<file path="src/rtl/dmem_arbiter.sv">
// Two-port round-robin arbiter for the single-port 16-bit data memory.
// Port 0 is the CPU load/store unit and port 1 is the DMA/debug loader; bounded lock supports bursts.
module dmem_arbiter #(
  parameter int unsigned MAX_LOCK = 4
) (
  input  logic        Clock,
  input  logic        Reset,
  input  logic        req0,
  input  logic        req1,
  input  logic        we0,
  input  logic        we1,
  input  logic        lock0,
  input  logic        lock1,
  input  logic [15:0] addr0,
  input  logic [15:0] addr1,
  input  logic [15:0] wdata0,
  input  logic [15:0] wdata1,
  output logic        ack0,
  output logic        ack1,
  output logic [15:0] rdata0,
  output logic [15:0] rdata1,
  output logic [15:0] MemAddress,
  output logic [15:0] MemWriteData,
  output logic        MemWrite,
  input  logic [15:0] MemReadData,
  output logic        busy,
  output logic [1:0]  dbg_state
);

  // Handshake: a requester holds req/we/addr/wdata/lock until it samples ack=1 at a
  // rising edge; a req still high at that edge is a new back-to-back request.
  typedef enum logic [1:0] {
    IDLE = 2'd0,
    G0   = 2'd1,
    G1   = 2'd2
  } state_t;

  localparam logic [3:0] MaxLock = 4'(MAX_LOCK);

  state_t     state_q, state_d;
  logic       last_q, last_d;
  logic [3:0] cnt_q, cnt_d;

  always_ff @(posedge Clock) begin
    if (Reset) begin
      state_q <= IDLE;
      last_q  <= 1'b1;
      cnt_q   <= 4'd0;
    end else begin
      state_q <= state_d;
      last_q  <= last_d;
      cnt_q   <= cnt_d;
    end
  end

  always_comb begin
    state_d      = state_q;
    last_d       = last_q;
    cnt_d        = cnt_q;
    ack0         = 1'b0;
    ack1         = 1'b0;
    rdata0       = 16'h0000;
    rdata1       = 16'h0000;
    MemAddress   = 16'h0000;
    MemWriteData = 16'h0000;
    MemWrite     = 1'b0;
    busy         = 1'b0;

    if (!req0 && !req1) begin
      state_d = IDLE;
    end else if (req0 && !req1) begin
      state_d = G0;
    end else if (req1 && !req0) begin
      state_d = G1;
    end else if (state_q == G0 && lock0 && cnt_q < MaxLock) begin
      state_d = G0;
      cnt_d   = cnt_q + 4'd1;
    end else if (state_q == G1 && lock1 && cnt_q < MaxLock) begin
      state_d = G1;
      cnt_d   = cnt_q + 4'd1;
    end else begin
      state_d = last_q ? G0 : G1;
    end

    // An uncontested holder keeps its count; any port change or idle restarts it.
    if (state_d == IDLE || state_d != state_q) cnt_d = 4'd0;

    if (state_d == G0) last_d = 1'b0;
    else if (state_d == G1) last_d = 1'b1;

    case (state_q)
      G0: begin
        MemAddress   = addr0;
        MemWriteData = wdata0;
        MemWrite     = we0;
        ack0         = 1'b1;
        rdata0       = MemReadData;
        busy         = 1'b1;
      end
      G1: begin
        MemAddress   = addr1;
        MemWriteData = wdata1;
        MemWrite     = we1;
        ack1         = 1'b1;
        rdata1       = MemReadData;
        busy         = 1'b1;
      end
      default: ;
    endcase
  end

  assign dbg_state = state_q;

endmodule

</file>
<file path="config.mk">
export PLATFORM = ihp-sg13g2
export DESIGN_NAME = dmem_arbiter
export DESIGN_NICKNAME = d
export VERILOG_FILES = /design/src/rtl/dmem_arbiter.sv
export SDC_FILE = /design/constraint.sdc
export NUM_CORES = 1
export LEC_CHECK = 0
export ABC_AREA = 1
export BUFFER_PORTS_ARGS = -buffer_cell sg13g2_buf_2
export CORE_MARGIN = 24
export CORE_UTILIZATION = 38
export CTS_BUF_LIST = sg13g2_buf_8
export DETAILED_ROUTE_END_ITERATION = 6
export PLACE_DENSITY = 0.9
export SLEW_MARGIN = 20
export SYNTH_ARGS = -nofsm -noshare
export SYNTH_HDL_FRONTEND = slang
export SYNTH_SLANG_ARGS = --single-unit
</file>
<file path="constraint.sdc">
create_clock -name Clock -period 2.8 [get_ports Clock]
set_clock_uncertainty 0.2 [all_clocks]
set_input_delay 0.56 -clock Clock [delete_from_list [all_inputs] [get_ports Clock]]
set_output_delay 0.56 -clock Clock [all_outputs]
set_load 0.01 [all_outputs]
</file>
**Word level (Yosys, flattened, before mapping)**

Cells that the tools add are included.

- Muxes and demuxes: 18
- Bitwise gates (word level): 3
- Add/sub/neg operators: 1
- Magnitude comparators: 1
- Equal/unequal tests: 5
- Reductions and logical operators: 16

Operators with widths:

| operator | count |
|---|---|
| one-hot mux 16 bit (2 select lines) | 2 |
| two-way mux 16 bit | 2 |
| two-way mux 2 bit | 6 |
| two-way mux 4 bit | 2 |
| logical AND 1 bit | 7 |
| two-way mux 1 bit | 5 |
| adder 4 x 1 -> 4 bit, second input constant | 1 |
| == test 2 x 1 -> 1 bit, second input constant | 2 |
| == test 2 bit, second input constant | 2 |
| less-than comparator 4 x 3 -> 1 bit, second input constant | 1 |
| AND reduction 4 bit | 1 |
| nonzero test 2 bit | 2 |
| OR reduction 2 bit | 2 |
| NOT 1 bit | 3 |
| logical NOT 1 bit | 2 |
| logical NOT 2 bit | 1 |
| != test 2 bit | 1 |
| one-hot mux 1 bit (2 select lines) | 1 |
| logical OR 1 bit | 1 |

- Output and inout port bits: 70
- Bits of input ports: 88
- Logic and storage cells: 47
- Register bits after elaboration: 7

**Longest topological paths before layout**

Gate-level depths: netlist of the first run.

- Word-level depth: 11
- Mapped depth: 11
- Depth with buffers taken out: 10

**Worst setup path after synthesis of the first run**

No wires, ideal clock.

- Kind: register to output
- From: reg state_q[1] (netlist: dbg_state[1])
- To: out MemAddress[0]
- Buffers on the path: 1
- Stages on the path, launching flop included: 6
- Setup slack: 1326 ps
- Data required time: 2040 ps
- Arrival: 714 ps
- Cells stage by stage: dfrbpq_1 inv_1 nor2_2 inv_1 buf_1 o21ai_1

- Longest elaborated chain between the ends: 2
- Elaborated cells on any way between the ends: 3
- Those cells by class: 2 x eq/ne; 1 x mux

RTL lines:

| what | RTL line | source |
|---|---|---|
| start, declared | 40 | `state_t state_q, state_d;` |
| start signal, assigned | 50 | `state_q <= state_d;` |
| == test 2 bit / == test 2 x 1 -> 1 bit (equally long branches) | 91 | `case (state_q)` |
| one-hot mux 16 bit (2 select lines) * | 91 |  |
| end, declared | 22 | `output logic [15:0] MemAddress,` |

Every way passes the cells marked *; elsewhere a longest branch is shown, timed or not.

**Worst setup path in the final report of the first run**

- From: reg state_q[0] (netlist: dbg_state[0])
- To: out MemWriteData[8]

- Longest elaborated chain between the ends: 2
- Elaborated cells on any way between the ends: 3
- Those cells by class: 2 x eq/ne; 1 x mux

RTL lines:

| what | RTL line | source |
|---|---|---|
| == test 2 bit / == test 2 x 1 -> 1 bit (equally long branches) | 91 |  |
| one-hot mux 16 bit (2 select lines) * | 91 |  |
| end, declared | 23 | `output logic [15:0] MemWriteData,` |

Marked as above.

==> results of run 1 <==
critical path, stage by stage (launching register included):
cell and delay [ps]:
dfrbpq_1 210, inv_2 40, nor2_2 180, buf_1 180
buf_1 170, nand2_1 80, o21ai_1 50, buf_2 110
power breakdown:
group | internal [mW] | switching, mW
Clock | 0.0797 | 0.0300
Combinational | 0.0806 | 0.0890
Sequential | 0.138 | 0.00151
Total | 0.298 | 0.120
cell families (layout without fill, tap and decap cells):
family	after synthesis	after routing
DFF	7	7
other	1	7
and+or+nand+nor	98	98
AOI/OAI and AO/OA	36	36
xor gates and xnor gates	2	2
buffers and inverters	68	234
metrics by stage:
stage	setup WS, ps	utilization	hold WS, ps
2_1_floorplan	1326	-	55.78
3_3_place_gp	1047	0.7474	65.96
3_5_place_dp	1013	0.7474	66.19
4_1_cts	874.1	0.7643	95.30
5_1_grt	775.6	0.7643	106.6
6_report	885.6	0.7643	91.27
worst min path at each step:
| stage | startpoint | end | slack [ps] | cells past startpoint |
|---|---|---|---|---|
| 2_1_floorplan | cnt_q[3]$_SDFFE_PP0P_ | cnt_q[3]$_SDFFE_PP0P_ | 60 | 1 |
| 3_3_place_gp | cnt_q[3]$_SDFFE_PP0P_ | cnt_q[3]$_SDFFE_PP0P_ | 70 | 1 |
| 3_5_place_dp | cnt_q[3]$_SDFFE_PP0P_ | cnt_q[3]$_SDFFE_PP0P_ | 70 | 1 |
| 4_1_cts | cnt_q[3]$_SDFFE_PP0P_ | cnt_q[3]$_SDFFE_PP0P_ | 100 | 1 |
| 5_1_grt | cnt_q[3]$_SDFFE_PP0P_ | cnt_q[3]$_SDFFE_PP0P_ | 110 | 1 |
| 6_report | cnt_q[3]$_SDFFE_PP0P_ | cnt_q[3]$_SDFFE_PP0P_ | 90 | 1 |
cell usage after synthesis:
cell type,instances
a21oi_1,2
buf_1,9
buf_8,1
dfrbpq_1,7
inv_1,56
inv_2,1
inv_8,1
nand2_1,45
nand2_2,4
nand3_1,5
nor2_1,37
nor2_2,3
nor2b_1,4
o21ai_1,34
tiehi,1
xnor2_1,1
xor2_1,1
layer usage:
metal,part of all wire,track usage
Metal2,0.56,0.2308
Metal5,0,0
Metal3,0.41,0.1252
Metal4,0.026,0
sequential cells by signal, summed over array words and instances (netlist names):
signal     flops
cnt_q          4
dbg_state      2
last_q         1
area by class of cell:
cell class                 instances  area, um^2
clock buffer                       3       70.76
clock inverter                     1       5.443
fill                             241        1061
inverter                          58       330.2
multi-input combinational        136        1109
sequential                         7       342.9
tie                                7       50.80
timing repair buffer             172        1533
==> impl_results.md, run 1 <==
* Pre-antenna DRT Iters at 4
* Setup bufs post-CTS at 0
* Final period utilization at 0.6837
* GPL Wtd Cong at between 0.6 and 0.7
* Core ar. at ~4500 um^2
* Nets at 473
* Clock Latency Late Sink at between 100 and 150 ps
* Inst Count DP at between 300 and 400
* Worst-margin pin slew at between 200 and 250 ps
* Hold Buf Count CTS at 0
* Leak at 91.01 nW
* Max-slew violations at 0
* Largest family of logic cells by synthesized area: simple AND/OR/NAND/NOR gates
* Yosys warnings at 1
* Leading post-synthesis cells by cell area: dfrbpq_1, nand2_1, o21ai_1
* Fin. Hold Viols at 0
* Compound-cell area share of the yosys netlist at 0.1739
* Total power at about 420 uW
* Ant diodes at 0
* Crit path from: dbg_state[0]$_SDFF_PP0_
* Crit path DAT at roughly 1200 ps
* Die Wd at roughly 120 um
* Tapcell Cnt at 0
* First-pass GRT wire length at ~13 mm
* Initial antenna violation count at 0
* R2r setup slk at ~1400 ps
* Max-fanout violation count at 0
* Initial Utilization at 0.4170
* # clock sinks at 7
* Crit Reg-Reg Startpoint: dbg_state[0]$_SDFF_PP0_
* Post-synth cell types at 17
* CTS root buf: buf_8
* Clock tree buffer depth at 2
* FMAX at between 500 and 600 MHz
* Crit path kind: reg -> out
* Detail Route Metal4 WL at ~240 um
* RSZ-0062 raised after global routing: false
* Synth Instances at approximately 210
* Post-synthesis mux area share at 0
* Max Cap Viol at 0
* ANT nets after route at 0
* Slew headroom at 0.9129
* Reg2Reg Capture Point: cnt_q[2]$_SDFFE_PP0P_
* Number of DRC markers after the initial detailed-route iteration at 78
* Xor/xnor share of the synthesized area at 0.01546
* Htree depth at 1
* DR vias/cell at roughly 4.5
* Commonest non-fill, non-tap cell in the layout: buf_2
* Non-filler cells, final at 384
* Num CTS Buffers at 3
* Vias at ~1700
* Area share of and/or/nand/nor cells after synthesis at 0.4010
* Max FO, Critical Path at 8
* Die footprint at around 14000 um^2
* Largest net degree at the start of global routing at 9
* Gr usage total at 0.08586
* Req. time, crit path at 2040 ps
* Share of the synthesized area in the top cell type at 0.1826
* Finished Cell Area at roughly 3400 um^2
* Hold crit path type: reg -> reg
* Post-synthesis register bit count at 7
* Peak supply drop at roughly 0.0020 V
* Area growth from synthesis to layout at 83.29%
* Worst Setup EP: MemWriteData[8]
* Metal2 WL at between 5 and 6 mm
* Status: completed
* Crit path time final at about 1900 ps
* Post-detail-place hpwl at 8.530 mm
* Most frequent cells in the layout: buf_2, inv_1, nand2_1
* Mean cell area of the mapped netlist at about 8.9 um^2
* PortBufs at around 160
* Pwr dens at roughly 120 nW/um^2
* R2r worst-path depth at 8
* Cell area after synthesis at between 1500 and 2000 um^2
* Die Ht at about 120 um
* Setup crit end kind: primary output
* Site Rows at 17
* Setup Viol. Count Final at 0
* Metal3 Wirelength at between 3 and 4 mm
* Leading area contributor after synthesis: dfrbpq_1
* Wire length per cell at 23.98 um
* Placed instance area at approximately 3400 um^2
* Share of layout cells above drive strength 1 at 0.4401
* Setup TNS at 0 ps
* Sequential-to-total area share from yosys stat at 0.1826
* Clock transition at the registers of the reported paths at approximately 20 ps
* Startpoint Class: register
* CTS tree: built
* Final wirelength at about 9.2 mm
* Number of global-route vias before repair at ~1600
* PostCTS Resize Cnt at 0
* IO Pins at roughly 160
* Grt ovf at 0
* DR DRC count at 0
Note: power is estimated with default switching activity, not from simulation.
==> inputs of run 2 (changes only) <==
--- a/config.mk
+++ b/config.mk
@@ -8,10 +8,10 @@
 export ABC_AREA = 1
 export BUFFER_PORTS_ARGS = -buffer_cell sg13g2_buf_2
 export CORE_MARGIN = 24
-export CORE_UTILIZATION = 38
+export CORE_UTILIZATION = 35
 export CTS_BUF_LIST = sg13g2_buf_8
 export DETAILED_ROUTE_END_ITERATION = 6
-export PLACE_DENSITY = 0.9
+export PLACE_DENSITY = 0.84
 export SLEW_MARGIN = 20
 export SYNTH_ARGS = -nofsm -noshare
 export SYNTH_HDL_FRONTEND = slang
==> constraint.sdc (replaced) <==
create_clock -name Clock -period 1.8 [get_ports Clock]
set_clock_uncertainty 0.2 [all_clocks]
set_input_delay 0.36 -clock Clock [delete_from_list [all_inputs] [get_ports Clock]]
set_output_delay 0.36 -clock Clock [all_outputs]
set_load 0.01 [all_outputs]
==> impl_results.md, run 2 (synthesized netlist as in run 1, its figures left out) <==
* Setup TNS at 0 ps (unchanged)
* Die Ht at 121.3 um (was 118.3 um)
* Max-fanout violation count at 0 (unchanged)
* Tapcell Cnt at 0 (unchanged)
* Max reg flops at 4 (unchanged)
* Num CTS Buffers at 3 (unchanged)
* Final wirelength at 9.242 mm (was 9.210 mm)
* Leak at 114.9 nW (was 91.01 nW)
* Peak supply drop at 0.004065 V (was 0.002022 V)
* Site Rows at 18 (was 17)
* Grt ovf at 0 (unchanged)
* Max FO, Critical Path at 8 (unchanged)
* Crit path time final at 1638 ps
* Vias at 1724 (was 1721)
* IO Pins at 158 (unchanged)
* Final period utilization at 0.9101
* Req. time, crit path at 1240 ps (was 2040 ps)
* CTS root buf: buf_8 (unchanged)
* Setup Viol. Count Final at 0 (unchanged)
* Commonest non-fill, non-tap cell in the layout: buf_2 (unchanged)
* CTS tree: built (unchanged)
* Setup bufs post-CTS at 0 (unchanged)
* Startpoint Class: register (unchanged)
* Worst-margin pin slew at 151.6 ps (was 218.5 ps)
* Most frequent cells in the layout: buf_2, inv_1, nand2_1 (unchanged)
* ANT nets after route at 0 (unchanged)
* Die footprint at 14700 um^2 (was 13990 um^2)
* PostCTS Resize Cnt at 0 (unchanged)
* Largest net degree at the start of global routing at 9 (unchanged)
* FMAX at between 600 and 700 MHz
* Initial antenna violation count at 0 (unchanged)
* Die Wd at 121.3 um (was 118.3 um)
* PortBufs at 157 (unchanged)
* Pre-antenna DRT Iters at 4 (unchanged)
* Max Cap Viol at 0 (unchanged)
* Hold Buf Count CTS at 0 (unchanged)
* Slew headroom at 0.9396 (was 0.9129)
* Fin. Hold Viols at 0 (unchanged)
* Nets at 475 (was 473)
* Gr usage total at 0.08013 (was 0.08586)
* R2r worst-path depth at 11 (was 8)
* Post-detail-place hpwl at 8.523 mm (was 8.530 mm)
* First-pass GRT wire length at 12.38 mm (was 12.74 mm)
* Max-slew violations at 0 (unchanged)
* Clock tree buffer depth at 2 (unchanged)
* Wire length per cell at 23.94 um (was 23.98 um)
* RSZ-0062 raised after global routing: false (unchanged)
* Number of DRC markers after the initial detailed-route iteration at 73 (was 78)
* GPL Wtd Cong at 0.6111 (was 0.6377)
* Status: completed (unchanged)
* Hold crit path type: reg -> reg (unchanged)
* Total power at 658.2 uW (was 418.8 uW)
* DR DRC count at 0 (unchanged)
* Htree depth at 1 (unchanged)
* # clock sinks at 7 (unchanged)
* DR vias/cell at 4.466 (was 4.482)
* Hold path cells at 1 (unchanged)
* Crit path kind: reg -> out (unchanged)
* Fill cells at 290 (was 241)
* Share of layout cells above drive strength 1 at 0.4430 (was 0.4401)
* Number of global-route vias before repair at 1608 (was 1581)
* Setup crit end kind: primary output (unchanged)
* Initial Utilization at 0.3783 (was 0.4170)
* Crit path DAT at 1080 ps (was 1150 ps)
* Reg with most FFs: cnt_q (unchanged)
* Clock Latency Late Sink at 120 ps (about the same)
* Clock transition at the registers of the reported paths at 20 ps (about the same)
* Area growth from synthesis to layout at 85.02% (was 83.29%)
* Pwr dens at 189.4 nW/um^2 (was 121.7 nW/um^2)
* Ant diodes at 0 (unchanged)
* Core ar. at 4964 um^2 (was 4503 um^2)
run 2: cell types whose count changed in the layout (fill, tap and decap cells not counted), sizes merged:
| cell | before | now |
|---|---|---|
| buf | 175 | 177 |
run 2: final timing paths:
path                                               from                    end  slack [ps]
worst max-delay path            dbg_state[1]$_SDFF_PP0_         MemAddress[13]         160
worst min-delay path              cnt_q[3]$_SDFFE_PP0P_  cnt_q[3]$_SDFFE_PP0P_          90
worst max register to register  dbg_state[0]$_SDFF_PP0_  cnt_q[3]$_SDFFE_PP0P_         540
worst min register to register    cnt_q[3]$_SDFFE_PP0P_  cnt_q[3]$_SDFFE_PP0P_          90
run 2: layout make-up:
| cell class | instances | area [um^2] | area share |
|---|---|---|---|
| repair buffers | 174 | 1566 | 0.4507 |
| multi-input cells | 136 | 1109 | 0.3191 |
| flip-flops and latches | 7 | 342.9 | 0.09869 |
| inverters | 58 | 330.2 | 0.09504 |
| clock buffers | 3 | 70.76 | 0.02037 |
| tie cells | 7 | 50.80 | 0.01462 |
| clock inverters | 1 | 5.443 | 0.001567 |
run 2: worst max-delay path: stages (launching register included):
cell	delay, ps
dfrbpq_1	200
inv_1	50
nor2_2	70
inv_1	120
buf_2	140
buf_1	140
o21ai_1	120
buf_2	120
run 2: metal layers:
layer   up-vias  wire length (um)  global-route usage
Metal5        -                 0                   0
Metal2      729              5074              0.2128
Metal1      960                 -                   -
Metal4        0               237            0.001624
Metal3       35              3930              0.1177
run 2: power breakdown:
group	switching, mW	internal [mW]
logic	0.141	0.129
registers	0.00235	0.215
clock network	0.0472	0.124
total	0.191	0.467
run 2: per-stage QoR:
| step | area, um^2 | setup WS [ps] | std cells | util | hold WS, ps |
|---|---|---|---|---|---|
| floorplan | 1921 | 525.8 | 218 | - | 55.78 |
| CTS | 3475 | 147.7 | 386 | 0.6999 | 96.86 |
| global placement | 3398 | 362.8 | 382 | 0.6846 | 66.73 |
| finish | 3475 | 161.9 | 386 | 0.6999 | 93.03 |
| global route | 3475 | 54.78 | 386 | 0.6999 | 112.9 |
| detailed placement | 3398 | 284.8 | 382 | 0.6846 | 86.96 |
==> inputs of run 3 (changes only) <==
--- a/config.mk
+++ b/config.mk
@@ -12,6 +12,7 @@
 export CTS_BUF_LIST = sg13g2_buf_8
 export DETAILED_ROUTE_END_ITERATION = 6
 export PLACE_DENSITY = 0.84
+export RECOVER_POWER = 50
 export SLEW_MARGIN = 20
 export SYNTH_ARGS = -nofsm -noshare
 export SYNTH_HDL_FRONTEND = slang
==> impl_results.md, run 3 (synthesized netlist as in run 1, its figures left out) <==
* Status: completed (unchanged)
* Number of DRC markers after the initial detailed-route iteration at 73 (unchanged)
* Wire length per cell at 23.78 um (was 23.94 um)
* Num CTS Buffers at 3 (unchanged)
* CTS tree: built (unchanged)
* Clock transition at the registers of the reported paths at 20 ps (about the same)
* Clock Latency Late Sink at 120 ps (about the same)
* Vias at 1699 (was 1724)
* R2r worst-path depth at 11 (unchanged)
* Leak at 112.5 nW (was 114.9 nW)
* IO Pins at 158 (unchanged)
* Crit path DAT at 1080 ps (about the same)
* Crit Reg-Reg Startpoint: dbg_state[0]$_SDFF_PP0_ (unchanged)
* Reg2Reg Capture Point: cnt_q[3]$_SDFFE_PP0P_ (unchanged)
* Number of global-route vias before repair at 1608 (unchanged)
* Clock tree buffer depth at 2 (unchanged)
* Site Rows at 18 (unchanged)
* Setup crit end kind: primary output (unchanged)
* DR vias/cell at 4.402 (was 4.466)
* Launch point of the worst hold path: cnt_q[3]$_SDFFE_PP0P_ (unchanged)
* Initial antenna violation count at 0 (unchanged)
* Die Ht at 121.3 um (unchanged)
* Initial Utilization at 0.3783 (unchanged)
* Largest net degree at the start of global routing at 9 (unchanged)
* Most frequent cells in the layout: buf_2, inv_1, nand2_1 (unchanged)
* Worst Hold Slack at 93.42 ps (was 93.03 ps)
* Pwr dens at 190.1 nW/um^2 (was 189.4 nW/um^2)
* Max reg flops at 4 (unchanged)
* Hold Buf Count CTS at 0 (unchanged)
* Share of layout cells above drive strength 1 at 0.3549 (was 0.4430)
* Post-detail-place hpwl at 8.523 mm (unchanged)
* PortBufs at 157 (unchanged)
* First-pass GRT wire length at 12.38 mm (unchanged)
* Max FO, Critical Path at 8 (unchanged)
* Die Wd at 121.3 um (unchanged)
* Crit path time final at 1639 ps (was 1638 ps)
* Commonest non-fill, non-tap cell in the layout: buf_2 (unchanged)
* Core ar. at 4964 um^2 (unchanged)
* Max-fanout violation count at 0 (unchanged)
* Setup Viol. Count Final at 0 (unchanged)
* Setup TNS at 0 ps (unchanged)
* Hold crit path type: reg -> reg (unchanged)
* PostCTS Resize Cnt at 0 (unchanged)
* FMAX at 610.2 MHz (was 610.4 MHz)
* Worst Setup EP: MemAddress[13] (unchanged)
* Worst-margin pin slew at 151.4 ps (was 151.6 ps)
* Setup bufs post-CTS at 0 (unchanged)
* Crit path kind: reg -> out (unchanged)
* Tapcell Cnt at 0 (unchanged)
* ANT nets after route at 0 (unchanged)
* R2r setup slk at 450 ps (was 540 ps)
* Area growth from synthesis to layout at 81.35% (was 85.02%)
* Htree depth at 1 (unchanged)
* GPL Wtd Cong at 0.6111 (unchanged)
* Gr usage total at 0.08013 (unchanged)
* DR DRC count at 0 (unchanged)
* Req. time, crit path at 1240 ps (about the same)
* RSZ-0062 raised after global routing: false (unchanged)
* Die footprint at 14700 um^2 (unchanged)
* Reg with most FFs: cnt_q (unchanged)
* Fin. Hold Viols at 0 (unchanged)
* Nets at 475 (unchanged)
* Pre-antenna DRT Iters at 4 (unchanged)
* Slew headroom at 0.9396 (about the same)
* Final wirelength at 9.179 mm (was 9.242 mm)
* Grt ovf at 0 (unchanged)
* Peak supply drop at 0.004737 V (was 0.004065 V)
* Final period utilization at 0.9105 (was 0.9101)
* Startpoint Class: register (unchanged)
* Max-slew violations at 0 (unchanged)
* Crit path from: dbg_state[1]$_SDFF_PP0_ (unchanged)
* Ant diodes at 0 (unchanged)
* CTS root buf: buf_8 (unchanged)
* Core Util, Final at 0.6860 (was 0.6999)
* # clock sinks at 7 (unchanged)
* Fill cells at 314 (was 290)
* Max Cap Viol at 0 (unchanged)
run 3: cell types whose count changed in the layout (fill, tap and decap cells not counted), moves of 3 or more:
cell	before	now
buf_1	15	44
nand2_2	4	1
nand2_1	45	48
buf_2	158	129
run 3: worst max-delay path, cell delays in order, from the launching register on:
cell and delay, ps:
dfrbpq_1 200, inv_1 50, nor2_2 70, inv_1 120
buf_2 140, buf_1 140, o21ai_1 130, buf_2 120
run 3: through the flow:
step | total power [mW] | cell area, um^2 | worst slack (ps) | std cells
5_1_grt | 0.6812 | 3406 | 58.48 | 386
4_1_cts | 0.6595 | 3475 | 147.7 | 386
3_3_place_gp | 0.4829 | 3398 | 362.8 | 382
6_report | 0.6476 | 3406 | 161.1 | 386
3_5_place_dp | 0.4880 | 3398 | 284.8 | 382
2_1_floorplan | 0.3274 | 1921 | 525.8 | 218
run 3: worst min-delay path by stage:
stage               slack [ps]                     to  depth (start not counted)
floorplan                   60  cnt_q[3]$_SDFFE_PP0P_                          1
CTS                        100  cnt_q[3]$_SDFFE_PP0P_                          1
finish                      90  cnt_q[3]$_SDFFE_PP0P_                          1
global placement            70  cnt_q[3]$_SDFFE_PP0P_                          1
detailed placement          90  cnt_q[3]$_SDFFE_PP0P_                          1
global route               110  cnt_q[3]$_SDFFE_PP0P_                          1
run 3: cell type report:
class                      count  area, um^2  share of cell area
clock buffer                   3       70.76             0.02078
clock inverter                 1       5.443            0.001598
inverter                      58       328.4             0.09643
timing repair buffer         174        1513              0.4443
sequential                     7       342.9              0.1007
tie                            7       50.80             0.01492
multi-input combinational    136        1094              0.3213
run 3: report_power, final:
group	internal [mW]	switching [mW]
sequential	0.215	0.00213
combinational	0.121	0.139
clock	0.124	0.0469
run 3: per-layer routing:
layer,track usage,up-vias,wire [um]
Metal3,0.1177,34,3897
Metal4,0.001624,0,227
Metal5,0,-,0
Metal2,0.2128,705,5054
Metal1,-,960,-
